**config.mk**
```make
export PLATFORM = asap7
export DESIGN_NAME = ctrl_unit_flat
export DESIGN_NICKNAME = d
export VERILOG_FILES = /design/src/rtl/ctrl_unit_if.sv /design/src/rtl/ctrl_unit.sv /design/src/flat_wrapper.sv
export SDC_FILE = /design/constraint.sdc
export NUM_CORES = 1
export LEC_CHECK = 0
export ABC_CLOCK_PERIOD_IN_PS = 620
export BUFFER_PORTS_ARGS = -buffer_cell BUFx2_ASAP7_75t_R
export CAP_MARGIN = 5
export CORE_MARGIN = 2.5
export CORE_UTILIZATION = 40
export CORNER = TC
export DETAILED_ROUTE_END_ITERATION = 7
export GPL_TIMING_DRIVEN = 0
export SLEW_MARGIN = 5
export SYNTH_ARGS = -nofsm -noshare
export SYNTH_HDL_FRONTEND = slang
export SYNTH_SLANG_ARGS = --single-unit
```
**constraint.sdc**
```tcl
# times in ps, capacitances in fF
create_clock -name CLK -period 620 [get_ports CLK]
set_clock_uncertainty 15 [all_clocks]
set_input_delay 0 -clock CLK [delete_from_list [all_inputs] [get_ports CLK]]
set_output_delay 0 -clock CLK [all_outputs]
set_load 3 [all_outputs]
```
**src/rtl/ctrl_unit_if.sv**
```systemverilog
`default_nettype none
// +--------------------------------------------------------------------------+
// | ctrl_unit_if : instruction-fetch and datapath-control bundle for ctrl_unit |
// | Revision     : 1.0                                                       |
// +--------------------------------------------------------------------------+
interface ctrl_unit_if #(
  parameter int PC_W = 8
);
  logic [PC_W-1:0] IADDR;
  logic [15:0]     IDATA;
  logic            V;
  logic            C;
  logic            N;
  logic            Z;
  logic [15:0]     CTRWRD;
  logic [15:0]     Cin;
  logic            MW;
  logic            HALTED;

  modport master (
    output IADDR, CTRWRD, Cin, MW, HALTED,
    input  IDATA, V, C, N, Z
  );

  modport slave (
    input  IADDR, CTRWRD, Cin, MW, HALTED,
    output IDATA, V, C, N, Z
  );
endinterface
`default_nettype wire

```
**src/rtl/ctrl_unit.sv**
```systemverilog
`default_nettype none
// +--------------------------------------------------------------------------+
// | ctrl_unit : hardwired multi-cycle control unit for the 16-bit datapath   |
// | Revision  : 1.0                                                          |
// +--------------------------------------------------------------------------+
module ctrl_unit #(
  parameter int         PC_W        = 8,
  parameter int         EXEC_CYCLES = 3,
  parameter logic [3:0] FS_PASS     = 4'b0000
) (
  input  wire logic    CLK,
  input  wire logic    RESET,
  ctrl_unit_if.master  bus
);

  localparam int CNT_W = (EXEC_CYCLES > 2) ? $clog2(EXEC_CYCLES) : 1;
  localparam logic [CNT_W-1:0] c_last = CNT_W'(EXEC_CYCLES - 1);
  localparam logic [CNT_W-1:0] c_pre  = CNT_W'(EXEC_CYCLES - 2);

  localparam logic [2:0] c_op_alu  = 3'b001;
  localparam logic [2:0] c_op_imm  = 3'b010;
  localparam logic [2:0] c_op_ld   = 3'b011;
  localparam logic [2:0] c_op_st   = 3'b100;
  localparam logic [2:0] c_op_br   = 3'b101;
  localparam logic [2:0] c_op_jmp  = 3'b110;
  localparam logic [2:0] c_op_halt = 3'b111;

  typedef enum logic [1:0] {
    S_FETCH0 = 2'd0,
    S_FETCH1 = 2'd1,
    S_EXEC   = 2'd2,
    S_HALT   = 2'd3
  } state_t;

  state_t           r_state;
  logic [PC_W-1:0]  r_pc;
  logic [15:0]      r_ir;
  logic [CNT_W-1:0] r_cnt;
  logic [15:0]      r_ctrwrd;
  logic [15:0]      r_cin;
  logic             r_mw;
  logic             r_halted;

  // Outputs are registered, so decode targets the instruction and count of the *next* cycle.
  logic [15:0] w_dec_ir;
  logic        w_dec_commit;
  logic [2:0]  w_dr, w_sa, w_sb;
  logic [3:0]  w_fs;
  logic [15:0] w_ctrwrd;
  logic [15:0] w_cin;
  logic        w_mw;

  assign w_dec_ir     = (r_state == S_FETCH1) ? bus.IDATA : r_ir;
  assign w_dec_commit = (r_state == S_EXEC) && (r_cnt == c_pre);
  assign w_dr         = w_dec_ir[12:10];
  assign w_sa         = w_dec_ir[9:7];
  assign w_sb         = w_dec_ir[6:4];
  assign w_fs         = w_dec_ir[3:0];

  always_comb begin
    w_ctrwrd = '0;
    w_cin    = '0;
    w_mw     = 1'b0;
    case (w_dec_ir[15:13])
      c_op_alu: w_ctrwrd = {w_dr, w_sa, w_sb, 1'b0, w_fs, 1'b0, w_dec_commit};
      c_op_imm: begin
        w_ctrwrd = {w_dr, w_sa, 3'b000, 1'b1, w_fs, 1'b0, w_dec_commit};
        w_cin    = {13'b0, w_sb};
      end
      c_op_ld:  w_ctrwrd = {w_dr, w_sa, 3'b000, 1'b0, FS_PASS, 1'b1, w_dec_commit};
      c_op_st: begin
        w_ctrwrd = {3'b000, w_sa, w_sb, 1'b0, FS_PASS, 1'b0, 1'b0};
        w_mw     = w_dec_commit;
      end
      c_op_br:  w_ctrwrd = {3'b000, w_sa, 3'b000, 1'b0, FS_PASS, 1'b0, 1'b0};
      default:  w_ctrwrd = '0;
    endcase
  end

  // Branch resolution uses the live flags on the commit cycle.
  logic [5:0]      w_off6;
  logic [PC_W-1:0] w_offset;
  logic [PC_W-1:0] w_pc_inc;
  logic [PC_W-1:0] w_br_target;
  logic            w_flag;
  logic            w_taken;

  assign w_off6      = {r_ir[12:10], r_ir[6:4]};
  assign w_offset    = {{(PC_W-6){w_off6[5]}}, w_off6};
  assign w_pc_inc    = r_pc + PC_W'(1);
  assign w_br_target = w_pc_inc + w_offset;

  always_comb begin
    w_flag = bus.Z;
    case (r_ir[1:0])
      2'b00:   w_flag = bus.Z;
      2'b01:   w_flag = bus.N;
      2'b10:   w_flag = bus.C;
      default: w_flag = bus.V;
    endcase
  end

  assign w_taken = r_ir[3] | (w_flag ^ r_ir[2]);

  always_ff @(posedge CLK) begin
    if (RESET) begin
      r_state  <= S_FETCH0;
      r_pc     <= '0;
      r_ir     <= '0;
      r_cnt    <= '0;
      r_ctrwrd <= '0;
      r_cin    <= '0;
      r_mw     <= 1'b0;
      r_halted <= 1'b0;
    end else begin
      case (r_state)
        S_FETCH0: r_state <= S_FETCH1;
        S_FETCH1: begin
          r_ir     <= bus.IDATA;
          r_cnt    <= '0;
          r_state  <= S_EXEC;
          r_ctrwrd <= w_ctrwrd;
          r_cin    <= w_cin;
          r_mw     <= w_mw;
        end
        S_EXEC: begin
          if (r_cnt == c_last) begin
            r_cnt    <= '0;
            r_ctrwrd <= '0;
            r_cin    <= '0;
            r_mw     <= 1'b0;
            r_state  <= S_FETCH0;
            case (r_ir[15:13])
              c_op_br:   r_pc <= w_taken ? w_br_target : w_pc_inc;
              c_op_jmp:  r_pc <= r_ir[PC_W-1:0];
              c_op_halt: begin
                r_halted <= 1'b1;
                r_state  <= S_HALT;
              end
              default:   r_pc <= w_pc_inc;
            endcase
          end else begin
            r_cnt    <= r_cnt + CNT_W'(1);
            r_ctrwrd <= w_ctrwrd;
            r_cin    <= w_cin;
            r_mw     <= w_mw;
          end
        end
        S_HALT:   r_state <= S_HALT;
        default:  r_state <= S_FETCH0;
      endcase
    end
  end

  assign bus.IADDR  = r_pc;
  assign bus.CTRWRD = r_ctrwrd;
  assign bus.Cin    = r_cin;
  assign bus.MW     = r_mw;
  assign bus.HALTED = r_halted;

endmodule
`default_nettype wire

```
**src/flat_wrapper.sv**
```systemverilog
// flat-port wrapper written by rule: the top's interface ports become plain ports
module ctrl_unit_flat 
#(
  parameter int         PC_W        = 8,
  parameter int         EXEC_CYCLES = 3,
  parameter logic [3:0] FS_PASS     = 4'b0000
)
  (CLK, RESET, bus_IADDR, bus_CTRWRD, bus_Cin, bus_MW, bus_HALTED, bus_IDATA, bus_V, bus_C, bus_N, bus_Z);
  ctrl_unit_if #(.PC_W(PC_W)) bus_i ();
  input  wire logic CLK;
  input  wire logic RESET;
  output wire logic [$bits(bus_i.IADDR)-1:0] bus_IADDR;
  output wire logic [$bits(bus_i.CTRWRD)-1:0] bus_CTRWRD;
  output wire logic [$bits(bus_i.Cin)-1:0] bus_Cin;
  output wire logic [$bits(bus_i.MW)-1:0] bus_MW;
  output wire logic [$bits(bus_i.HALTED)-1:0] bus_HALTED;
  input wire logic [$bits(bus_i.IDATA)-1:0] bus_IDATA;
  input wire logic [$bits(bus_i.V)-1:0] bus_V;
  input wire logic [$bits(bus_i.C)-1:0] bus_C;
  input wire logic [$bits(bus_i.N)-1:0] bus_N;
  input wire logic [$bits(bus_i.Z)-1:0] bus_Z;
  assign bus_IADDR = bus_i.IADDR;
  assign bus_CTRWRD = bus_i.CTRWRD;
  assign bus_Cin = bus_i.Cin;
  assign bus_MW = bus_i.MW;
  assign bus_HALTED = bus_i.HALTED;
  assign bus_i.IDATA = bus_IDATA;
  assign bus_i.V = bus_V;
  assign bus_i.C = bus_C;
  assign bus_i.N = bus_N;
  assign bus_i.Z = bus_Z;
  ctrl_unit #(.PC_W(PC_W), .EXEC_CYCLES(EXEC_CYCLES), .FS_PASS(FS_PASS)) u_core (.CLK(CLK), .RESET(RESET), .bus(bus_i));
endmodule
```
# Word-level counts from Yosys, hierarchy flattened
# Cells that the tools add are included.
[op_classes]
n_addsub = 3
n_eq_ne = 16
mux = 18
bitwise_logic = 3
n_reduce_logical = 6
[op_table]
columns = ["op", "n"]
rows = [
  ["16-bit one-hot mux with 5 select lines", 1],
  ["16-bit one-hot mux with 2 select lines", 2],
  ["16-bit two-way mux", 2],
  ["8-bit one-hot mux with 3 select lines", 1],
  ["3-bit == test (second input constant)", 5],
  ["8-bit by 1-bit adder with 8-bit output (second input constant)", 1],
  ["8-bit adder", 1],
  ["2-bit == test (second input constant)", 4],
  ["8-bit two-way mux", 1],
  ["2-bit one-hot mux with 4 select lines", 1],
  ["2-bit by 1-bit == test with 1-bit output (second input constant)", 3],
  ["3-bit by 2-bit == test with 1-bit output (second input constant)", 2],
  ["2-bit two-way mux", 3],
  ["3-bit two-way mux", 2],
  ["3-bit AND reduction", 2],
  ["2-bit zero test", 2],
  ["2-bit one-hot mux with 2 select lines", 1],
  ["3-bit by 1-bit == test with 1-bit output (second input constant)", 1],
  ["1-bit one-hot mux with 3 select lines", 1],
  ["2-bit by 1-bit adder with 2-bit output (second input constant)", 1],
  ["1-bit two-way mux", 2],
  ["2-bit != test (second input constant)", 1],
  ["1-bit one-hot mux with 2 select lines", 1],
  ["2-bit nonzero test", 1],
  ["other kinds (4)", 4],
]
[word_totals]
ff_bits = 62
wordCells = 54

# Longest topological paths before layout
# Gate-level depths: netlist of the first run.
[logic_depth]
ltp_word = 6
depth_mapped = 11
ltp_nobuf = 10

# Worst setup path after synthesis of the first run
# Ideal clock, no wire load.
[synth_timing]
path_kind = "reg2reg"
startpoint = "reg u_core.r_pc[1], in the netlist u_core.bus.IADDR[1]"
endpoint = "reg u_core.r_pc[5], in the netlist u_core.bus.IADDR[5]"
setup_time_ps = 17.7
t_arrival_ps = 356.2
required_time_ps = 587.3
setup_slack_ps = 231.1
path_stages_with_launch = 10
n_path_buf = 0
synth_period_minus_slack_ps = 388.9
cell_sequence = "DFFHQNx1 > XOR2x2 > FAx1 > FAx1 > AND2x2 > OAI21x1 > AO32x1 > XOR2x2 > AND5x1 > OR3x1"
[synth_via]
elab_chain_len = 4
[synth_rtl]
columns = ["element", "line", "text"]
rows = [
  ["start: declaration", "ctrl_unit.sv:36", "logic [PC_W-1:0] r_pc;"],
  ["start signal: assignment", "ctrl_unit.sv:134", "c_op_br: r_pc <= w_taken ? w_br_target : w_pc_inc;"],
  ["start signal: assignment", "ctrl_unit.sv:135", "c_op_jmp: r_pc <= r_ir[PC_W-1:0];"],
  ["start signal: assignment", "ctrl_unit.sv:140", "default: r_pc <= w_pc_inc;"],
  ["8-bit by 1-bit adder with 8-bit output *", "ctrl_unit.sv:90", "assign w_pc_inc = r_pc + PC_W'(1);"],
  ["8-bit adder", "ctrl_unit.sv:91", "assign w_br_target = w_pc_inc + w_offset;"],
  ["8-bit two-way mux", "ctrl_unit.sv:134", ""],
  ["8-bit one-hot mux with 3 select lines *", "ctrl_unit.sv:133", "case (r_ir[15:13])"],
]
# Mark *: on every way between the ends. The rest lies on a longest branch, timed or not.
# A chain may end at the register's enable or synchronous reset.

# Worst setup path after layout of the first run
[layout_timing]
startpoint = "reg u_core.r_pc[2], in the netlist u_core.bus.IADDR[2]"
endpoint = "reg u_core.r_pc[5], in the netlist u_core.bus.IADDR[5]"
# The elaborated chain is that of the path after synthesis.

==> impl_metrics.py, run 1 <==
metrics = {
    "layout": {
        "multiInputGateArea_um2": 22.5,
        "antennaDiodeCount": 0,
        "nets": 481,
        "drive_gt1_share_pct": 45.9,
        "final_util_pct": 51.7,
        "area_growth_pct": 24.3,
        "regArea_um2": 14.3,
        "nFillCells": 592,
    },
    "power_and_ir_drop": {
        "combPwrFrac_pct": 36.8,
        "switchingPower_mw": 0.0991,
        "p_int_mw": 0.192,
        "irDropWorstVdd_uv": 1570,
        "switching_share_pct": 34.1,
        "clkPwrFrac_pct": 22.5,
        "powerDensity_nw_per_um2": 5520,
        "seq_power_share_pct": 40.7,
        "power_leakage_nw": 49.5,
    },
    "drt": {
        "wl_m4_um": 112,
        "drc": 0,
        "drtIter0Drc": 56,
        "ant_nets": 0,
        "avgViaCountPerCell": 6.27,
        "wire_per_inst_um": 1.88,
        "drt_pass1_iterations": 4,
        "wl_m2_um": 373,
        "dr_wl_m3_um": 462,
        "totalWireLength_um": 999,
        "highest_layer": "M5",
        "vias": 3335,
    },
    "critical_path": {
        "critPathRequiredTime_ps": 655,
        "critPathArrivalTime_ps": 450,
        "crit_slowest_cell": "DFFHQNx1",
        "critPathMaxStageDelay_ps": 82,
        "start_kind": "flop",
        "crit_path_max_fanout": 6,
        "path_cells": "NOR3x1 -> OR2x2 -> BUFx3 -> FAx1 -> AND2x2 -> OAI21x1 -> AO32x1 -> XOR2x2 -> AND5x1 -> OR3x1",
        "path_delay_family": "simple AND/OR/NAND/NOR gates",
        "criticalPathCategory": "reg -> reg",
        "end_kind": "flop",
        "cp_num_buf_inv": 1,
    },
    "clock_network": {
        "clk_pin_slew_worst_paths_ps": 50,
        "cts_resized": 0,
        "htree_num_levels": 2,
        "clock-sinks": 49,
        "cts_buffers": 5,
        "clock_latency_ps": 59,
        "clk_path_buf_depth": 2,
        "cts_tree": "done",
        "cts_root_buf": "BUFx2",
    },
    "global_route": {
        "grt_pass1_vias": 3098,
        "track_usage_pct": 5.08,
        "grt_overflow": 0,
        "grt_pass1_wl_um": 1540,
        "grt_max_degree": 17,
    },
    "logic_synthesis": {
        "synth_most_common_cell": "INVx1",
        "yosys.area.top_type_share_pct": 33.7,
        "ys_top_cells_by_count": "54 x INVx1, 49 x DFFHQNx1, 39 x BUFx2",
        "synth.distinct_cells": 37,
        "ys_warn_count": 1,
        "synth_seq_cells": 49,
        "synth-main-ff-cell": "DFFHQNx1",
        "async_reset_ff_share_pct": 0,
        "avgSynthCellArea_um2": 0.122,
        "synthCells": 349,
        "ys_seq_area_share_pct": 33.7,
        "syn_area_um2": 42.4,
        "synth_area_leaders": "DFFHQNx1 34%, BUFx2 6.7%, INVx1 5.6%",
        "synth_top_area_cell": "DFFHQNx1",
    },
    "sta": {
        "fin_crit_sh_pct": 67.1,
        "max_freq_mhz": 2410,
        "fin_setup_tns_ps": 0,
        "slew_headroom_pct": 77.2,
        "final_max_slew_viol_count": 0,
        "setup_viol": 0,
        "setup_ws_ps": 204,
        "rsz0062_at_grt": "false",
        "min_period_ps": 416,
        "finalHoldViolCount": 0,
        "worst-slew-pin-transition_ps": 73.0,
    },
    "placed_design": {
        "io_buffer_count": 49,
        "gp_congestion": 0.559,
        "dp_hpwl_um": 781,
        "preCtsSetupSlack_ps": 208,
    },
    "run": {
        "max_cap_violations": 0,
    },
    "die": {
        "rows": 37,
        "boundaryPins": 64,
        "fp.dieH_um": 15.3,
        "dieArea_um2": 234,
        "die_w_um": 15.3,
        "initial_core_util_pct": 41.6,
        "core_area_um2": 102,
    },
    "run_status": {
        "status": "completed",
    },
    "worst_hold_path": {
        "hold_path_class": "in -> reg",
    },
}
sequential cells by signal, indices dropped and copies added, names as in the netlist:
name / cells
u_core.bus.CTRWRD: 16
u_core.bus.Cin: 3
u_core.r_state: 2
u_core.bus.HALTED: 1
u_core.r_cnt: 2
u_core.bus.MW: 1
u_core.r_ir: 16
u_core.bus.IADDR: 8
cells by family (layout without fill, tap and decap cells):
family	count (synthesis)	count (layout)	synth area share, %
adder cells (fa/ha/maj)	4	4	1.58
XOR/XNOR	15	15	5.81
AND/OR/NAND/NOR	86	86	18.7
AO/OA/AOI/OAI	97	97	26.8
flip-flops	49	49	33.7
buffers and inverters	97	194	13.2
other	1	13	0.103
through the flow:
| step | power [mW] | cell area, µm² | hold slack (ps) | std cells |
|---|---|---|---|---|
| detailed placement | 0.225 | 48.7 | 18.2 | 484 |
| CTS | 0.292 | 52.6 | 0.931 | 531 |
| finish | 0.291 | 52.7 | 3.43 | 532 |
| global placement | 0.224 | 48.7 | 18.1 | 484 |
| floorplan | 0.208 | 42.9 | 8.63 | 361 |
| global route | 0.301 | 52.7 | 0.186 | 532 |
placed cells by master (no fill, tap or decap):
| cell type | n |
|---|---|
| BUFx2 | 133 |
| INVx1 | 54 |
| DFFHQNx1 | 49 |
| OA21x2 | 20 |
| OA211x2 | 19 |
| NAND2x1 | 17 |
| AO21x1 | 17 |
| NOR2x1 | 16 |
| TIELOx1 | 13 |
| AND3x1 | 12 |
| AND2x2 | 11 |
| AO22x1 | 10 |
| OR3x1 | 9 |
| OR4x1 | 9 |
| XNOR2x2 | 8 |
| AO32x1 | 8 |
| OAI21x1 | 7 |
| AOI21x1 | 5 |
| AOI221x1 | 5 |
| OR2x2 | 4 |
| XNOR2x1 | 4 |
| BUFx3 | 3 |
| XOR2x2 | 3 |
| OR5x1 | 2 |
| AND4x1 | 2 |
| OAI22x1 | 2 |
| MAJx2 | 2 |
| FAx1 | 2 |
| BUFx6f | 1 |
| NOR3x1 | 1 |
| OA33x2 | 1 |
| OA31x2 | 1 |
| AO221x1 | 1 |
| AND4x2 | 1 |
| AOI211x1 | 1 |
| AND5x1 | 1 |
| NAND3x1 | 1 |
| BUFx10 | 1 |
| INVx6 | 1 |
| BUFx24 | 1 |
timing repair:
| item | CTS | global route |
|---|---|---|
| setup endpoints to repair | 0 | 0 |
| hold endpoints to repair | 43 | 1 |
| setup buffers | 0 | 0 |
| hold buffers | 39 | 1 |
metal layers:
metal / GRT usage [%] / up-vias
M7: 0 / -
M6: 0 / 0
M5: 1.50 / 0
M4: 2.89 / 45
M3: 10.1 / 165
M2: 10.3 / 1765
M1: - / 1360
worst paths after layout:
check | cells after the start | slack, ps | endpoint | from
min reg2reg | 2 | 48 | u_core.bus.CTRWRD[13] | u_core.bus.CTRWRD[13]
max reg2reg | 10 | 204 | u_core.bus.IADDR[5] | u_core.bus.IADDR[2]
max | 10 | 204 | u_core.bus.IADDR[5] | u_core.bus.IADDR[2]
min | 5 | 3 | u_core.r_ir[12] | bus_IDATA[12]
power groups by stage:
stage	clock [mW]	combinational, mW	sequential, mW
after CTS	0.0665	0.107	0.118
after global placement	0	0.101	0.123
final	0.0653	0.107	0.118
after floorplan	0	0.0858	0.122
after global routing	0.0690	0.112	0.119
after detailed placement	0	0.102	0.123
area by class of cell:
| class | count | area share (%) |
|---|---|---|
| tie cells | 13 | 1.08 |
| clock buffers | 7 | 1.91 |
| flip-flops and latches | 49 | 27.1 |
| multi-input cells | 202 | 42.6 |
| clock inverters | 1 | 0.221 |
| plain buffers | 43 | 6.17 |
| well taps | 74 | 4.09 |
| inverters | 54 | 4.48 |
| repair buffers | 89 | 12.3 |
tightest hold or removal path, delay by kind of cell:
| family | cells | cell delay (ps) |
|---|---|---|
| AO/OA/AOI/OAI | 1 | 30 |
| buffers and inverters | 4 | 69 |
No activity file was read; power rests on OpenSTA's default activity.
==> run 2: changes to the inputs <==
--- a/config.mk
+++ b/config.mk
@@ -5,7 +5,7 @@
 export SDC_FILE = /design/constraint.sdc
 export NUM_CORES = 1
 export LEC_CHECK = 0
-export ABC_CLOCK_PERIOD_IN_PS = 620
+export ABC_CLOCK_PERIOD_IN_PS = 370
 export BUFFER_PORTS_ARGS = -buffer_cell BUFx2_ASAP7_75t_R
 export CAP_MARGIN = 5
 export CORE_MARGIN = 2.5
==> constraint.sdc (replaced) <==
# times in ps, capacitances in fF
create_clock -name CLK -period 370 [get_ports CLK]
set_clock_uncertainty 15 [all_clocks]
set_input_delay 0 -clock CLK [delete_from_list [all_inputs] [get_ports CLK]]
set_output_delay 0 -clock CLK [all_outputs]
set_load 3 [all_outputs]
==> run 2 against run 1 <==
Against the previous run:
- the run now ends with negative setup slack unresolved
- first-iteration DRC count increased by 52%
- fmax increased by 6.6%
- non-clock buffer count increased by 18
- combinational power up 71%
- register-to-register slack got worse by 220 ps
- global-route usage is 0.13 points higher
- highest routed layer unchanged
==> impl_metrics.py, run 2 (synthesis gave the netlist of run 1 again) <==
metrics = {
    "run_status": {
        "status": "complete, but fails checks",
        "violations": "negative setup slack",
    },
    "die": {
        "rows": 37,
        "boundaryPins": 64,
        "die_w_um": 15.3,
        "dieArea_um2": 234,
        "fp.dieH_um": 15.3,
        "core_area_um2": 102,
        "initial_core_util_pct": 41.6,
    },
    "layout": {
        "area_growth_pct": 26.6,
        "nFillCells": 546,
        "final_common_cell": "BUFx2",
        "final_cell_mix": "138 x BUFx2, 54 x INVx1, 49 x DFFHQNx1",
        "nets": 499,
        "antennaDiodeCount": 0,
        "fin_cells": 550,
        "stdcell_area_um2": 53.7,
        "drive_gt1_share_pct": 47.9,
    },
    "sta": {
        "min_period_ps": 390,
        "worst-slew-pin-transition_ps": 72.4,
        "setup_viol": 2,
        "max_freq_mhz": 2560,
        "final_max_slew_viol_count": 0,
        "setup_ws_ps": -19.9,
        "slew_headroom_pct": 77.4,
        "rsz0062_at_grt": "true",
        "fin_setup_tns_ps": -39.9,
        "fin_crit_sh_pct": 105,
        "finalHoldViolCount": 0,
    },
    "clock_network": {
        "cts_resized": 0,
        "clock_latency_ps": 60,
        "cts_buffers": 5,
        "clk_pin_slew_worst_paths_ps": 50,
        "clock-sinks": 49,
        "clk_path_buf_depth": 2,
        "cts_tree": "done",
        "htree_num_levels": 2,
        "cts_root_buf": "BUFx2",
    },
    "power_and_ir_drop": {
        "combPwrFrac_pct": 40.2,
        "irDropWorstVdd_uv": 2130,
        "switchingPower_mw": 0.167,
        "power_leakage_nw": 51.7,
        "switching_share_pct": 36.6,
        "clkPwrFrac_pct": 16.2,
        "powerDensity_nw_per_um2": 8480,
        "seq_power_share_pct": 43.6,
        "p_int_mw": 0.289,
    },
    "global_route": {
        "top_usage_layer": "M2",
        "track_usage_pct": 5.21,
        "grt_pass1_vias": 3182,
        "grt_max_degree": 17,
        "use_m2_pct": 10.5,
        "m4_usage_pct": 3.04,
        "grt_pass1_wl_um": 1570,
        "grtUsagem3_pct": 10.2,
        "grt_overflow": 0,
    },
    "critical_path": {
        "critPathArrivalTime_ps": 425,
        "start_kind": "flop",
        "path_delay_family": "simple AND/OR/NAND/NOR gates",
        "crit_path_max_fanout": 6,
        "end_kind": "flop",
        "criticalPathCategory": "reg -> reg",
        "critPathMaxStageDelay_ps": 61,
        "path_cells": "BUFx6f -> XOR2x2 -> FAx1 -> FAx1 -> AND2x2 -> OAI21x1 -> AO32x1 -> XOR2x2 -> AND5x1 -> OR3x1",
        "critPathRequiredTime_ps": 405,
        "crit_slowest_cell": "DFFHQNx1",
        "cp_num_buf_inv": 1,
    },
    "drt": {
        "wire_per_inst_um": 1.84,
        "vias": 3360,
        "totalWireLength_um": 1010,
        "drc": 0,
        "drtIter0Drc": 85,
        "ant_nets": 0,
        "drt_pass1_iterations": 4,
        "avgViaCountPerCell": 6.11,
    },
    "placed_design": {
        "dp_hpwl_um": 782,
        "dp_cells": 484,
        "place_area_um2": 48.7,
        "gp_congestion": 0.564,
        "io_buffer_count": 49,
    },
    "worst_hold_path": {
        "hold_path_class": "in -> reg",
    },
    "run": {
        "max_cap_violations": 0,
    },
}
==> run 2: changes by cell type in the layout (fill, tap and decap cells not counted) <==
| cell | previous run | this run |
|---|---|---|
| BUFx3 | 3 | 16 |
| BUFx2 | 133 | 138 |
| INVx3 | 0 | 2 |
| BUFx10 | 1 | 0 |
| BUFx24 | 1 | 0 |
==> run 2: final cells by class <==
type / count / area (µm²) / share of cell area, %
buffer: 43 / 3.25 / 6.05
clock buffer: 5 / 0.365 / 0.679
clock inverter: 3 / 0.262 / 0.489
inverter: 54 / 2.36 / 4.40
multi-input combinational: 202 / 22.5 / 41.8
sequential: 49 / 14.3 / 26.6
tap: 74 / 2.16 / 4.02
tie: 13 / 0.569 / 1.06
timing repair buffer: 107 / 7.99 / 14.9
==> run 2: timing repair <==
item                                   CTS  global route
setup endpoints to repair                2             4
hold buffers                            43             2
gates cloned                             0             0
endpoints found under the hold margin   42             2
pin swaps                                8            11
setup buffers                            9             5
==> run 2: stage by stage <==
stage          hold slack [ps]  power (mW)  setup slack [ps]  utilization (%)
6_report                  3.91       0.455             -19.9             52.7
5_1_grt                   1.17       0.473             -32.8             52.7
4_1_cts                  0.616       0.457             -30.5             52.2
3_5_place_dp              19.0       0.376             -41.4             47.7
3_3_place_gp              17.7       0.376             -35.1             47.7
2_1_floorplan             8.63       0.348             -18.9                -
==> run 2: metal layers <==
| layer | part of all wire [%] | wire, µm |
|---|---|---|
| M4 | 11 | 110 |
| M6 | 0 | 0 |
| M5 | 4.8 | 48 |
| M7 | 0 | 0 |
| M2 | 38 | 383 |
| M3 | 46 | 467 |
==> run 2: power groups by stage <==
| stage | Combinational (mW) | Sequential [mW] | Clock [mW] |
|---|---|---|---|
| 6_report | 0.183 | 0.198 | 0.0739 |
| 5_1_grt | 0.193 | 0.200 | 0.0802 |
| 4_1_cts | 0.183 | 0.198 | 0.0755 |
| 3_5_place_dp | 0.170 | 0.206 | 0 |
| 3_3_place_gp | 0.170 | 0.206 | 0 |
| 2_1_floorplan | 0.144 | 0.204 | 0 |
==> run 2: final timing paths <==
path,endpoint,depth (start not counted),slack [ps],from
min reg2reg,u_core.r_state[1],2,47,u_core.r_state[0]
max,u_core.bus.IADDR[5],10,-20,u_core.bus.IADDR[0]
min,u_core.r_ir[11],5,4,bus_IDATA[11]
max reg2reg,u_core.bus.IADDR[5],10,-20,u_core.bus.IADDR[0]
==> run 2: worst reg2reg max path, stage delays in order (launching register included) <==
cell	delay, ps
DFFHQNx1	61
BUFx6f	24
XOR2x2	40
FAx1	30
FAx1	43
AND2x2	30
OAI21x1	10
AO32x1	34
XOR2x2	37
AND5x1	40
OR3x1	17
==> run 3: changes to the inputs <==
--- a/config.mk
+++ b/config.mk
@@ -6,14 +6,15 @@
 export NUM_CORES = 1
 export LEC_CHECK = 0
 export ABC_CLOCK_PERIOD_IN_PS = 370
-export BUFFER_PORTS_ARGS = -buffer_cell BUFx2_ASAP7_75t_R
+export BUFFER_PORTS_ARGS = -buffer_cell BUFx3_ASAP7_75t_R
 export CAP_MARGIN = 5
 export CORE_MARGIN = 2.5
 export CORE_UTILIZATION = 40
 export CORNER = TC
 export DETAILED_ROUTE_END_ITERATION = 7
 export GPL_TIMING_DRIVEN = 0
-export SLEW_MARGIN = 5
+export RECOVER_POWER = 50
+export SLEW_MARGIN = 10
 export SYNTH_ARGS = -nofsm -noshare
 export SYNTH_HDL_FRONTEND = slang
 export SYNTH_SLANG_ARGS = --single-unit
==> run 3 against run 2 <==
Against the previous run:
- fmax down 1.8%
- power increased by 13%
- worst setup slack got worse by 7.2 ps
- die area is the same
- non-clock buffer count increased by 1
- via count up 1.8%
- first-iteration DRC count grew 3.5%
- critical endpoint unchanged
- clock power grew 73%
- sequential power about the same
- the flow still finishes with violations (negative setup slack)
- hold slack got worse by 1.1 ps
==> impl_metrics.py, run 3 (synthesis gave the netlist of run 1 again) <==
metrics = {
    "critical_path": {
        "timing.critical_path.to": "u_core.bus.IADDR[5]",
        "start_kind": "flop",
        "critPathArrivalTime_ps": 431,
        "r2r-start": "u_core.bus.IADDR[1]",
        "crit_slowest_cell": "DFFHQNx1",
        "rr_endpoint": "u_core.bus.IADDR[5]",
        "ff2ff_setup_slack_ps": -27,
        "end_kind": "flop",
        "startpoint": "u_core.bus.IADDR[1]",
        "crit_path_max_fanout": 4,
        "critPathRequiredTime_ps": 404,
        "reg2reg_depth": 10,
        "path_cells": "NOR3x1 -> OR2x2 -> BUFx3 -> FAx1 -> AND2x2 -> OAI21x1 -> AO32x1 -> XOR2x2 -> AND5x1 -> OR3x1",
        "criticalPathCategory": "reg -> reg",
        "critPathMaxStageDelay_ps": 76,
    },
    "run": {
        "max_cap_violations": 0,
    },
    "die": {
        "initial_core_util_pct": 41.6,
        "die_w_um": 15.3,
        "boundaryPins": 64,
        "dieArea_um2": 234,
        "core_area_um2": 102,
        "rows": 37,
        "fp.dieH_um": 15.3,
    },
    "sta": {
        "min_period_ps": 397,
        "setup_ws_ps": -27.2,
        "fin_crit_sh_pct": 107,
        "finalHoldViolCount": 0,
        "slew_headroom_pct": 77.9,
        "fin_setup_tns_ps": -46.7,
        "rsz0062_at_grt": "true",
        "max_freq_mhz": 2520,
        "setup_viol": 3,
        "worst-slew-pin-transition_ps": 70.7,
        "final_max_slew_viol_count": 0,
    },
    "layout": {
        "final_cell_mix": "118 x BUFx2, 54 x INVx1, 49 x DFFHQNx1",
        "final_util_pct": 54.1,
        "nets": 500,
        "regArea_um2": 14.3,
        "area_growth_pct": 29.9,
        "antennaDiodeCount": 0,
        "nFillCells": 605,
        "drive_gt1_share_pct": 48.0,
        "final_common_cell": "BUFx2",
        "multiInputGateArea_um2": 22.5,
    },
    "placed_design": {
        "io_buffer_count": 49,
        "dp_hpwl_um": 781,
        "gp_congestion": 0.549,
    },
    "clock_network": {
        "cts_buffers": 5,
        "clk_path_buf_depth": 2,
        "htree_num_levels": 2,
        "cts_tree": "done",
        "clk_pin_slew_worst_paths_ps": 51,
        "clock_latency_ps": 61,
        "cts_root_buf": "BUFx2",
        "clock-sinks": 49,
    },
    "power_and_ir_drop": {
        "switching_share_pct": 33.3,
        "p_int_mw": 0.343,
        "powerDensity_nw_per_um2": 9310,
        "power_leakage_nw": 54.1,
        "irDropWorstVdd_uv": 2910,
        "switchingPower_mw": 0.171,
        "clkPwrFrac_pct": 25.0,
        "seq_power_share_pct": 38.6,
        "combPwrFrac_pct": 36.4,
    },
    "drt": {
        "ant_nets": 0,
        "drc": 0,
        "wire_per_inst_um": 1.85,
        "drt_pass1_iterations": 4,
        "wl_m2_um": 384,
        "highest_layer": "M5",
        "totalWireLength_um": 1020,
        "dr_wl_m3_um": 469,
        "wl_m4_um": 118,
        "drtIter0Drc": 88,
        "avgViaCountPerCell": 6.21,
        "vias": 3420,
    },
    "run_status": {
        "violations": "negative setup slack",
        "status": "complete, but fails checks",
    },
    "worst_hold_path": {
        "hold_path_class": "in -> reg",
    },
    "global_route": {
        "grt_pass1_vias": 3260,
        "track_usage_pct": 5.21,
        "grt_overflow": 0,
        "grt_pass1_wl_um": 1580,
        "grt_max_degree": 18,
    },
}
==> run 3: critical path: cells and delay by family (launching register included) <==
family	cells	cell delay (ps)
AOI/OAI and AO/OA	2	47
DFF	1	76
xor gates and xnor gates	1	37
and+or+nand+nor	5	152
buffers and inverters	1	22
adders and majority gates	1	36
==> run 3: how the worst min path moves through the flow <==
stage	startpoint	to	slack, ps	cells past startpoint
after floorplan	RESET	u_core.bus.IADDR[4]	9	2
after global placement	RESET	u_core.bus.IADDR[4]	19	2
after detailed placement	RESET	u_core.bus.IADDR[4]	18	2
after CTS	bus_IDATA[11]	u_core.r_ir[11]	1	5
after global routing	bus_IDATA[4]	u_core.r_ir[4]	0.7	5
final	bus_IDATA[11]	u_core.r_ir[11]	3	5
==> run 3: repair_timing <==
item,in CTS,in global routing
setup buffers,8,5
hold buffers,46,0
endpoints found under the hold margin,44,0
pin swaps,7,5
setup endpoints to repair,2,4
resized for setup,0,1
==> run 3: power by group through the flow <==
stage                     sequential [mW]  combinational, mW  clock, mW
final                               0.198              0.187      0.128
after global routing                0.199              0.197      0.133
after CTS                           0.198              0.189      0.129
after detailed placement            0.206              0.174          0
after global placement              0.206              0.174          0
after floorplan                     0.204              0.144          0
==> run 3: layout make-up <==
cell class              instances  area share [%]
multi-input cells             202            40.8
flip-flops and latches         49            25.9
plain buffers                  43            5.85
tie cells                      13            1.03
clock buffers                   7            2.25
clock inverters                 1           0.635
inverters                      54            4.29
well taps                      74            3.92
repair buffers                108            15.3
==> run 3: per-stage QoR <==
step | hold WS (ps) | power, mW | setup slack [ps] | area [µm²] | cells
after CTS | 1.07 | 0.517 | -37.3 | 55.0 | 546
final | 2.80 | 0.513 | -27.2 | 55.1 | 551
after floorplan | 8.63 | 0.348 | -18.9 | 42.9 | 361
after global routing | 0.738 | 0.530 | -40.7 | 55.1 | 551
after detailed placement | 17.9 | 0.380 | -41.0 | 49.4 | 484
after global placement | 18.7 | 0.379 | -37.9 | 49.4 | 484
==> run 3: routing by layer <==
metal	GRT usage, %	vias up
M1	-	1396
M2	10.7	1808
M3	10.1	179
M4	3.00	37
M5	1.59	0
M6	0	0
M7	0	-
